File: src/rtl/udp_payload_sched.sv
// Ping-pong bank scheduler for the UDP payload RAM: the parser fills one bank while
// the other is streamed out over valid/ready; frames arriving with no free bank are dropped.
module udp_payload_sched #(
    parameter int ADDR_W = 10,
    parameter int DATA_W = 32,
    parameter int DROP_W = 16
) (
    input  logic              clk,
    input  logic              rst,
    input  logic              frame_done_i,
    input  logic [ADDR_W-1:0] frame_last_i,
    output logic              wr_bank_o,
    output logic [ADDR_W:0]   ram_rd_addr_o,
    input  logic [DATA_W-1:0] ram_rd_data_i,
    output logic [DATA_W-1:0] m_data_o,
    output logic              m_valid_o,
    output logic              m_last_o,
    input  logic              m_ready_i,
    output logic [DROP_W-1:0] drop_count_o,
    output logic              busy_o
);

    localparam logic [1:0] S_IDLE = 2'd0;
    localparam logic [1:0] S_LAT  = 2'd1;
    localparam logic [1:0] S_CAP  = 2'd2;
    localparam logic [1:0] S_HOLD = 2'd3;

    logic [1:0]        state_q, state_d;
    logic              wr_bank_q, wr_bank_d;
    logic [1:0]        full_q, full_d;
    logic [ADDR_W-1:0] len_q [2];
    logic [ADDR_W-1:0] len_d [2];
    logic              rd_bank_q, rd_bank_d;
    logic [ADDR_W-1:0] rd_ptr_q, rd_ptr_d;
    logic [ADDR_W:0]   addr_q, addr_d;
    logic [DATA_W-1:0] data_q, data_d;
    logic              valid_q, valid_d;
    logic              last_q, last_d;
    logic [DROP_W-1:0] drop_q, drop_d;
    logic              relFrame;

    // A bank released by the final handshake is free again in the same cycle,
    // so a coinciding frame_done is accepted rather than dropped.
    always_comb begin
        relFrame  = (state_q == S_HOLD) && m_ready_i && last_q;
        full_d    = full_q;
        len_d     = len_q;
        wr_bank_d = wr_bank_q;
        drop_d    = drop_q;
        if (relFrame) begin
            full_d[rd_bank_q] = 1'b0;
        end
        if (frame_done_i) begin
            if (!full_d[~wr_bank_q]) begin
                full_d[wr_bank_q] = 1'b1;
                len_d[wr_bank_q]  = frame_last_i;
                wr_bank_d         = ~wr_bank_q;
            end else if (drop_q != {DROP_W{1'b1}}) begin
                drop_d = drop_q + DROP_W'(1);
            end
        end
    end

    always_comb begin
        state_d   = state_q;
        rd_bank_d = rd_bank_q;
        rd_ptr_d  = rd_ptr_q;
        addr_d    = addr_q;
        data_d    = data_q;
        valid_d   = valid_q;
        last_d    = last_q;
        case (state_q)
            S_IDLE: begin
                if (full_q[~wr_bank_q]) begin
                    rd_bank_d = ~wr_bank_q;
                    rd_ptr_d  = '0;
                    addr_d    = {~wr_bank_q, {ADDR_W{1'b0}}};
                    state_d   = S_LAT;
                end
            end
            S_LAT: begin
                state_d = S_CAP;
            end
            S_CAP: begin
                data_d  = ram_rd_data_i;
                valid_d = 1'b1;
                last_d  = (rd_ptr_q == len_q[rd_bank_q]);
                state_d = S_HOLD;
            end
            S_HOLD: begin
                if (m_ready_i) begin
                    valid_d = 1'b0;
                    if (last_q) begin
                        last_d  = 1'b0;
                        state_d = S_IDLE;
                    end else begin
                        rd_ptr_d = rd_ptr_q + ADDR_W'(1);
                        addr_d   = {rd_bank_q, rd_ptr_q + ADDR_W'(1)};
                        state_d  = S_LAT;
                    end
                end
            end
            default: begin
                state_d = S_IDLE;
            end
        endcase
    end

    always_ff @(posedge clk or posedge rst) begin
        if (rst) begin
            state_q   <= S_IDLE;
            wr_bank_q <= 1'b0;
            full_q    <= 2'b00;
            len_q[0]  <= '0;
            len_q[1]  <= '0;
            rd_bank_q <= 1'b0;
            rd_ptr_q  <= '0;
            addr_q    <= '0;
            data_q    <= '0;
            valid_q   <= 1'b0;
            last_q    <= 1'b0;
            drop_q    <= '0;
        end else begin
            state_q   <= state_d;
            wr_bank_q <= wr_bank_d;
            full_q    <= full_d;
            len_q[0]  <= len_d[0];
            len_q[1]  <= len_d[1];
            rd_bank_q <= rd_bank_d;
            rd_ptr_q  <= rd_ptr_d;
            addr_q    <= addr_d;
            data_q    <= data_d;
            valid_q   <= valid_d;
            last_q    <= last_d;
            drop_q    <= drop_d;
        end
    end

    assign wr_bank_o     = wr_bank_q;
    assign ram_rd_addr_o = addr_q;
    assign m_data_o      = data_q;
    assign m_valid_o     = valid_q;
    assign m_last_o      = last_q;
    assign drop_count_o  = drop_q;
    assign busy_o        = (state_q != S_IDLE) || (|full_q);

endmodule

File: config.mk
export PLATFORM = ihp-sg13g2
export DESIGN_NAME = udp_payload_sched
export DESIGN_NICKNAME = d
export VERILOG_FILES = /design/src/rtl/udp_payload_sched.sv
export SDC_FILE = /design/constraint.sdc
export NUM_CORES = 1
export LEC_CHECK = 0
export BUFFER_PORTS_ARGS = -buffer_cell sg13g2_buf_2
export CAP_MARGIN = 15
export CELL_PAD_IN_SITES_DETAIL_PLACEMENT = 1
export CELL_PAD_IN_SITES_GLOBAL_PLACEMENT = 2
export CORE_MARGIN = 22
export CORE_UTILIZATION = 37
export CTS_BUF_LIST = sg13g2_buf_16
export CTS_CLUSTER_SIZE = 8
export DETAILED_ROUTE_END_ITERATION = 10
export GPL_TIMING_DRIVEN = 0
export PLACE_DENSITY_LB_ADDON = 0.12
export SKIP_CTS_REPAIR_TIMING = 1
export SLEW_MARGIN = 20
export SYNTH_ARGS = -nofsm -noshare
export SYNTH_HDL_FRONTEND = slang
export SYNTH_SLANG_ARGS = --single-unit
File: constraint.sdc
create_clock -name clk -period 2.3 [get_ports clk]
set_input_delay 0.46 -clock clk [delete_from_list [all_inputs] [get_ports clk]]
set_output_delay 0.46 -clock clk [all_outputs]
set_load 0.005 [all_outputs]
==> results of run 1 <==
==> worst reg2reg max path, stage by stage, from the launching register on <==
cell      delay [ns]
dfrbpq_1        0.19
buf_8           0.08
buf_1           0.14
nand4_1         0.19
o21ai_1         0.17
nand3_1         0.22
buf_4           0.14
buf_1           0.20
mux2_1          0.19
==> flip-flops by register name (all words and copies together), names as in the netlist <==
register       cells
len_q             20
drop_count_o      16
ram_rd_addr_o      2
m_data_o          32
rd_bank_q          1
wr_bank_o          1
m_last_o           1
rd_ptr_q           9
m_valid_o          1
state_q            2
full_q             2
==> per-stage QoR <==
stage	setup TNS (ns)	power, mW	instance area [sq um]	setup WS [ns]
finish	0	5.95	9020	0.659
global placement	-46.45	4.40	8020	-0.549
floorplan	0	3.87	7040	0.127
detailed placement	0	4.45	8200	0.503
CTS	0	6.03	9020	0.610
global route	0	6.24	9020	0.466
==> synth_stat cells <==
| master | number | area, sq um |
|---|---|---|
| dfrbpq_1 | 87 | 4260 |
| mux2_1 | 68 | 1230 |
| xnor2_1 | 26 | 377 |
| nand2_1 | 17 | 123 |
| nor2_1 | 15 | 109 |
| nand3_1 | 13 | 118 |
| nand4_1 | 12 | 131 |
| inv_1 | 7 | 38.1 |
| and2_1 | 6 | 54.4 |
| o21ai_1 | 6 | 54.4 |
| a21oi_1 | 5 | 45.4 |
| and4_1 | 5 | 72.6 |
| buf_2 | 5 | 45.4 |
| xor2_1 | 5 | 72.6 |
| nor2b_1 | 4 | 36.3 |
| a21o_1 | 3 | 38.1 |
| buf_4 | 3 | 43.5 |
| buf_8 | 3 | 70.8 |
| nor3_1 | 3 | 27.2 |
| a221oi_1 | 2 | 29.0 |
| a22oi_1 | 1 | 10.8 |
| and3_1 | 1 | 12.7 |
| buf_1 | 1 | 7.26 |
| nor2b_2 | 1 | 12.7 |
| or4_1 | 1 | 14.5 |
==> worst max path at each step <==
stage                            from                          end  slack (ns)  cells past startpoint
2_1_floorplan                     rst  drop_count_o[0]$_DFFE_PP0P_        0.13                      1
3_3_place_gp                      rst         len_q[0]$_DFFE_PP0P_       -0.55                      2
3_5_place_dp                m_ready_i         len_q[9]$_DFFE_PP0P_        0.50                      7
4_1_cts        state_q[0]$_DFFE_PP0P_         len_q[5]$_DFFE_PP0P_        0.61                      8
5_1_grt        state_q[0]$_DFFE_PP0P_         len_q[5]$_DFFE_PP0P_        0.47                      8
6_report       state_q[0]$_DFFE_PP0P_         len_q[7]$_DFFE_PP0P_        0.66                      8
==> metal layers <==
metal | track usage (%) | part of all wire (%) | routed length, um | vias to the layer above
Metal3 | 10.3 | 49 | 7020 | 0
Metal5 | 0 | 0 | 0 | -
Metal1 | - | - | - | 1451
Metal4 | 0 | 0 | 0 | 0
Metal2 | 14.4 | 51 | 7450 | 1254
==> cell families (layout without fill, tap and decap cells) <==
family,count (synthesis),in the layout,synth area share (%)
xor gates and xnor gates,31,31,6.39
buffers and inverters,19,178,2.91
DFF,87,87,60.5
muxes,68,68,17.5
AOI/OAI and AO/OA,17,17,2.53
and+or+nand+nor,78,78,10.1
==> power groups by stage <==
stage / clock [mW] / sequential (mW) / combinational (mW)
floorplan: 0 / 3.07 / 0.793
global placement: 0 / 3.12 / 1.28
detailed placement: 0 / 3.12 / 1.33
CTS: 1.58 / 3.11 / 1.34
global route: 1.64 / 3.16 / 1.44
finish: 1.56 / 3.10 / 1.30
==> final cells by class <==
| type | count | area (sq um) | area share [%] |
|---|---|---|---|
| Timing Repair Buffer | 133 | 1160 | 12.9 |
| Multi-Input combinational cell | 194 | 2570 | 28.5 |
| Inverter | 7 | 38.1 | 0.422 |
| Sequential cell | 87 | 4260 | 47.2 |
| Clock buffer | 17 | 771 | 8.55 |
| Clock inverter | 9 | 49.0 | 0.543 |
| Buffer | 12 | 167 | 1.85 |
==> qor.yml, run 1 <==
crit_buf_inv: 4
drive_gt1_share_pct: 29.8
cp_max_fo: 8
cts-root-to-sink-buffers: 2
vias_per_cell: 5.89
clkTransAtPathRegs_ns: 0.03
vias: 2705
combPwrFrac_pct: 21.8
routabilityCongestion: 0.560
hold_viol_final: 0
status: "complete, but fails checks"
crit_family: "buffers and inverters"
required_ns: 2.39
io_buffers: 108
rr_startpoint: "state_q[0]$_DFFE_PP0P_"
hold_depth: 1
p_per_area_nw_per_um2: 660
syn_avg_cell_area_sq_um: 23.5
ys_types: 25
num-fill-cells: 1179
grt_pass1_wl_um: 22200
leakagePower_nw: 641
fin_nets: 498
clock_power_share_pct: 26.2
routed_wl_um: 14500
gr-total-overflow: 0
crit_path_top_delay_cell: "nand3_1"
die_x_um: 182
place_inst: 433
die_area_sq_um: 33100
max-slew-margin-rel_pct: 84.9
sequentialPowerShare_pct: 52.0
numCtsBuffers: 17
clock_sinks: 87
clock_latency_ns: 0.21
violations: "max-fanout violations"
rsz0062_at_grt: "no"
arrival_ns: 1.73
syn2layout_area_growth_pct: 28.1
syn_inst: 300
core_area_sq_um: 18700
maxCapViolations: 0
reg2reg_to: "len_q[7]$_DFFE_PP0P_"
initialDrtViolationCount: 86
final_util_pct: 48.1
tap-cell-count: 0
p_sw_share_pct: 20.7
synth_area_sq_um: 7040
r2r_cells: 8
crit_chain: "buf_8 > buf_1 > nand4_1 > o21ai_1 > nand3_1 > buf_4 > buf_1 > mux2_1"
timing.fmax_mhz: 609
ios: 109
internal-power_mw: 4.72
yosysSeqAreaShare_pct: 60.5
switchingPower_mw: 1.23
ant_nets: 0
hold_slack_ns: 0.298
grt_antenna_before_repair: 0
grt_max_degree: 17
slew_viol_final: 0
max_stage_delay_ns: 0.22
cts_tree: "done"
syn-num-nets: 346
ys_warn_count: 1
start_util_pct: 37.6
cpMostUsedCell: "buf_1"
critPathCaptureType: "flip-flop"
reg2reg_setup_slack_ns: 0.66
path_class: "flip-flop to flip-flop"
fin_crit_ns: 1.64
drv_fanout: 1
rows: 36
min_to: "drop_count_o[10]$_DFFE_PP0P_"
grt_util_all_layers_pct: 6.08
min_period_over_period_pct: 71.3
grt_pass1_vias: 3072
worstHoldPathType: "flip-flop to flip-flop"
diodes: 0
wl_per_cell_um: 31.5
ys_ff_latch: 87
most-common-layout-cells: "buf_2, dfrbpq_1, mux2_1"
worst_pin_slew_ns: 0.378
fin_cells: 459
cts_htree_levels: 4
hp-start: "drop_count_o[10]$_DFFE_PP0P_"
setup_viol: 0
dp_hpwl_um: 11500
fin_worst_skew_ns: 0.00376
final_common_cell: "buf_2"
peakVddDrop_mv: 6.16
critPathLaunchType: "flip-flop"
drc: 0
cts_root_buf: "buf_16"
first_pass_iters: 3
die_h_um: 182
(Power assumes the default switching activity.)
==> run 2: changes to the inputs <==
==> constraint.sdc (replaced) <==
create_clock -name clk -period 1.7 [get_ports clk]
set_input_delay 0.34 -clock clk [delete_from_list [all_inputs] [get_ports clk]]
set_output_delay 0.34 -clock clk [all_outputs]
set_load 0.005 [all_outputs]
==> qor.yml, run 2 (synthesis gave the netlist of run 1 again) <==
required_ns: 1.79  # -0.60 ns
io_buffers: 108  # unchanged
leakagePower_nw: 640  # -0.20%
syn2layout_area_growth_pct: 28.3
combPwrFrac_pct: 21.9  # about the same
routabilityCongestion: 0.569  # +1.7%
cts_htree_levels: 4  # unchanged
max-slew-margin-rel_pct: 87.6  # +2.7 points
initialDrtViolationCount: 70  # -19%
maxCapViolations: 0  # unchanged
drc: 0  # unchanged
grt_pass1_wl_um: 22700  # +2.3%
critPathCaptureType: "flip-flop"
grt_antenna_before_repair: 0  # unchanged
grt_pass1_vias: 3176  # +3.4%
grt_util_all_layers_pct: 6.22  # +0.15 points
ios: 109  # unchanged
routed_wl_um: 14800  # +2.0%
p_per_area_nw_per_um2: 896  # +36%
critPathLaunchType: "flip-flop"
grt_max_degree: 17  # unchanged
p_sw_share_pct: 21.0  # +0.33 points
layout_setup_ws_ns: 0.141  # -0.518 ns
diodes: 0  # unchanged
largest_reg_flops: 32  # unchanged
dp_hpwl_um: 11300  # -1.2%
die_h_um: 182  # unchanged
start_util_pct: 37.6  # unchanged
fin_nets: 498  # unchanged
setup_viol: 0  # unchanged
path_class: "flip-flop to flip-flop"
worst_pin_slew_ns: 0.311  # -0.0675 ns
fin_cells: 459  # unchanged
fin_worst_skew_ns: 0.00555  # +0.00178 ns
numCtsBuffers: 17  # unchanged
cts_root_buf: "buf_16"
sequentialPowerShare_pct: 51.9  # about the same
worstHoldPathType: "flip-flop to flip-flop"
drv_fanout: 1  # unchanged
clock_latency_ns: 0.21  # about the same
final_common_cell: "buf_2"
crit_chain: "buf_8 > buf_1 > nand4_1 > o21ai_1 > nand3_1 > buf_4 > buf_2 > mux2_1"
cts-root-to-sink-buffers: 2  # unchanged
timing.fmax_mhz: 641  # +5.2%
hold_viol_final: 0  # unchanged
status: "complete, but fails checks"
power_mw: 8.09  # +36%
gr-total-overflow: 0  # unchanged
crit_path_top_delay_cell: "nand4_1"
rr_startpoint: "state_q[0]$_DFFE_PP0P_"
clkTransAtPathRegs_ns: 0.02  # about the same
first_pass_iters: 4  # +1
place_inst: 432  # -0.23%
crit_buf_inv: 4  # unchanged
min_period_over_period_pct: 91.7  # +20 points
crit_family: "buffers and inverters"
switchingPower_mw: 1.70  # +38%
crit_start: "state_q[0]$_DFFE_PP0P_"
arrival_ns: 1.65  # -0.08 ns
die_x_um: 182  # unchanged
rows: 36  # unchanged
hp-start: "drop_count_o[10]$_DFFE_PP0P_"
die_area_sq_um: 33100  # unchanged
internal-power_mw: 6.39  # +35%
tap-cell-count: 0  # unchanged
vias: 2721  # +0.59%
clock_power_share_pct: 26.2  # about the same
wl_per_cell_um: 32.2  # +2.0%
slew_viol_final: 0  # unchanged
hold_slack_ns: 0.299  # +0.00121 ns
final_util_pct: 48.2  # +0.048 points
most-common-layout-cells: "buf_2, dfrbpq_1, mux2_1"
rsz0062_at_grt: "no"
vias_per_cell: 5.93  # +0.59%
violations: "max-fanout violations"
place_worst_setup_slack_ns: 0.0561  # -0.447 ns
core_area_sq_um: 18700  # unchanged
drive_gt1_share_pct: 30.7  # +0.87 points
fin_crit_ns: 1.56  # -0.0816 ns
clock_sinks: 87  # unchanged
peakVddDrop_mv: 6.19  # +0.58%
cts_tree: "done"
cp_max_fo: 8  # unchanged
ant_nets: 0  # unchanged
max_stage_delay_ns: 0.20  # -0.02 ns
## run 2: cell types whose count changed in the layout (fill, tap and decap cells not counted)
cell,before,now
nor2_1,15,14
inv_1,16,15
buf_1,26,24
nor2_2,0,1
buf_2,113,115
inv_2,0,1
## run 2: metal layers
metal   up-vias  part of all wire, %  routed length [um]  GRT usage, %
Metal5        -                    0                   0             0
Metal4        0                 0.10                  15             0
Metal3        8                   50                7400          11.0
Metal2     1282                   50                7350          14.3
Metal1     1431                    -                   -             -
## run 2: power by group through the flow
stage | clock [mW] | combinational [mW] | sequential [mW]
5_1_grt | 2.23 | 1.95 | 4.28
3_3_place_gp | 0 | 1.74 | 4.20
4_1_cts | 2.16 | 1.82 | 4.21
3_5_place_dp | 0 | 1.79 | 4.22
6_report | 2.12 | 1.77 | 4.20
2_1_floorplan | 0 | 1.07 | 4.15
## run 2: path summary, 6_finish.rpt
kind / slack, ns / end / depth (start not counted)
setup / recovery: 0.14 / len_q[4]$_DFFE_PP0P_ / 8
hold / removal: 0.30 / drop_count_o[10]$_DFFE_PP0P_ / 1
setup reg to reg: 0.14 / len_q[4]$_DFFE_PP0P_ / 8
hold reg to reg: 0.30 / drop_count_o[10]$_DFFE_PP0P_ / 1
max in group asynchronous: 0.59 / drop_count_o[5]$_DFFE_PP0P_ / 5
min in group asynchronous: 0.53 / m_data_o[7]$_DFFE_PP0P_ / 3
## run 2: per-stage QoR
step                      TNS (ns)  instance area [sq um]
after floorplan                  0                   7040
after global placement      -0.427                   8020
after detailed placement         0                   8200
after CTS                        0                   9020
after global routing             0                   9030
final                            0                   9030
## run 2: cell type report
type                    instances  area (sq um)
clock buffers                  17           771
clock inverters                 9          49.0
multi-input cells             194          2580
flip-flops and latches         87          4260
inverters                       7          39.9
fillers                      1182          9720
repair buffers                133          1160
plain buffers                  12           167
==> run 3: changes to the inputs <==
--- a/config.mk
+++ b/config.mk
@@ -10,8 +10,8 @@
 export CELL_PAD_IN_SITES_DETAIL_PLACEMENT = 1
 export CELL_PAD_IN_SITES_GLOBAL_PLACEMENT = 2
 export CORE_MARGIN = 22
-export CORE_UTILIZATION = 37
-export CTS_BUF_LIST = sg13g2_buf_16
+export CORE_UTILIZATION = 38
+export CTS_BUF_LIST = sg13g2_buf_2 sg13g2_buf_4 sg13g2_buf_8
 export CTS_CLUSTER_SIZE = 8
 export DETAILED_ROUTE_END_ITERATION = 10
 export GPL_TIMING_DRIVEN = 0
==> qor.yml, run 3 (synthesis gave the netlist of run 1 again) <==
status: "complete, but fails checks"
violations: "max-fanout violations"
cp_max_fo: 8  # unchanged
route.metal4.wl_um: 13  # -13%
grt_pass1_wl_um: 22800  # +0.26%
die_area_sq_um: 32400  # -2.0%
wl_per_cell_um: 32.0  # -0.41%
seqCellArea_sq_um: 4260  # unchanged
maxCapViolations: 0  # unchanged
slew_viol_final: 0  # unchanged
routed_wl_um: 14800  # about the same
cpMostUsedCell: "buf_1"
dr_wl_metal3_um: 6980  # -5.7%
drv_fanout: 1  # unchanged
ant_nets: 0  # unchanged
ios: 109  # unchanged
cts_root_buf: "buf_4"
die_h_um: 180  # -1.0%
critPathCaptureType: "flip-flop"
cts-root-to-sink-buffers: 2  # unchanged
required_ns: 1.92  # +0.13 ns
io_buffers: 108  # unchanged
timing.fmax_mhz: 616  # -4.0%
setup_viol: 0  # unchanged
clkTransAtPathRegs_ns: 0.04  # +0.02 ns
grt_util_all_layers_pct: 6.29  # +0.064 points
grt_antenna_before_repair: 0  # unchanged
hold_viol_final: 0  # unchanged
cts_tree: "done"
largest_reg_flops: 32  # unchanged
clock_latency_ns: 0.34  # +0.13 ns
tap-cell-count: 0  # unchanged
max_stage_delay_ns: 0.21  # about the same
crit_family: "buffers and inverters"
fin_crit_ns: 1.62  # +0.0652 ns
worstHoldPathType: "input pin to flip-flop"
finalSetupTns_ns: 0  # unchanged
dp_hpwl_um: 11700  # +3.0%
postLayoutCellArea_sq_um: 8670  # -4.0%
diodes: 0  # unchanged
crit_path_top_delay_cell: "nand4_1"
first_pass_iters: 4  # unchanged
power_mw: 7.22  # -11%
crit_chain: "buf_8 > buf_1 > nand4_1 > buf_1 > o21ai_1 > nand3_1 > buf_4 > buf_2 > mux2_1"
max-slew-margin-rel_pct: 88.0  # +0.38 points
p_per_area_nw_per_um2: 833  # -7.0%
vias_per_cell: 5.85  # -1.4%
vias: 2695  # -0.96%
worst_pin_slew_ns: 0.301  # -0.00961 ns
leakagePower_nw: 603  # -5.7%
drt-metal2-wl_um: 7780  # +5.8%
initialDrtViolationCount: 98  # +40%
critPathLaunchType: "flip-flop"
grt_pass1_vias: 3130  # -1.4%
arrival_ns: 1.84  # +0.19 ns
final_common_cell: "buf_2"
die_x_um: 180  # -1.0%
grt_max_degree: 17  # unchanged
gr-total-overflow: 0  # unchanged
most-common-layout-cells: "buf_2, dfrbpq_1, mux2_1"
fin_worst_skew_ns: 0.00584  # +0.000298 ns
numCtsBuffers: 17  # unchanged
rsz0062_at_grt: "yes"
num-fill-cells: 1151  # -2.6%
crit_buf_inv: 5  # +1
min_period_over_period_pct: 95.6  # +3.8 points
fin_nets: 500  # +0.40%
routabilityCongestion: 0.564  # -0.90%
detailed_place.area_sq_um: 8200  # about the same
peakVddDrop_mv: 5.09  # -18%
rows: 35  # -2.8%
core_area_sq_um: 18000  # -4.1%
drc: 0  # unchanged
place_worst_setup_slack_ns: 0.0820  # +0.0259 ns
cts_htree_levels: 4  # unchanged
syn2layout_area_growth_pct: 23.1
clock_sinks: 87  # unchanged
layout_setup_ws_ns: 0.0756  # -0.0652 ns
start_util_pct: 39.2  # +1.6 points
drive_gt1_share_pct: 30.6  # -0.13 points
multiInputGateArea_sq_um: 2580  # unchanged
path_class: "flip-flop to flip-flop"
run 3: worst reg2reg max path, stage delays in order (launching register included):
cell      delay (ns)
dfrbpq_1        0.20
buf_8           0.08
buf_1           0.15
nand4_1         0.21
buf_1           0.12
o21ai_1         0.12
nand3_1         0.19
buf_4           0.13
buf_2           0.14
mux2_1          0.16
run 3: cell type report:
class	count	share of cell area, %
clock inverter	9	0.565
clock buffer	17	4.52
inverter	7	0.461
buffer	12	1.93
sequential	87	49.2
multi-input combinational	194	29.7
timing repair buffer	135	13.6
run 3: report_power, final:
group          internal, mW  total [mW]  switching, mW
combinational          1.07        1.77          0.704
clock                 0.726        1.27          0.541
sequential             3.85        4.18          0.326
run 3: path summary, 6_finish.rpt:
| check | endpoint | slack [ns] | cells past startpoint | from |
|---|---|---|---|---|
| setup / recovery | len_q[4]$_DFFE_PP0P_ | 0.08 | 9 | state_q[0]$_DFFE_PP0P_ |
| hold / removal | m_data_o[7]$_DFFE_PP0P_ | 0.19 | 2 | ram_rd_data_i[7] |
| setup reg to reg | len_q[4]$_DFFE_PP0P_ | 0.08 | 9 | state_q[0]$_DFFE_PP0P_ |
| hold reg to reg | drop_count_o[3]$_DFFE_PP0P_ | 0.30 | 1 | drop_count_o[3]$_DFFE_PP0P_ |
| max in group asynchronous | m_data_o[8]$_DFFE_PP0P_ | 0.68 | 6 | rst |
| min in group asynchronous | ram_rd_addr_o[10]$_DFFE_PP0P_ | 0.53 | 4 | rst |
run 3: per-stage QoR:
stage | hold slack (ns) | utilization, % | std cells
finish | 0.192 | 48.2 | 461
global route | 0.169 | 48.2 | 461
CTS | 0.178 | 48.1 | 459
detailed placement | 0.294 | 45.6 | 433
global placement | 0.287 | 44.6 | 408
floorplan | 0.277 | - | 300
run 3: metal layers:
metal   GRT usage, %  share of wire, %
Metal5             0                 0
Metal4             0             0.088
Metal3          10.4                47
Metal2          15.3                53
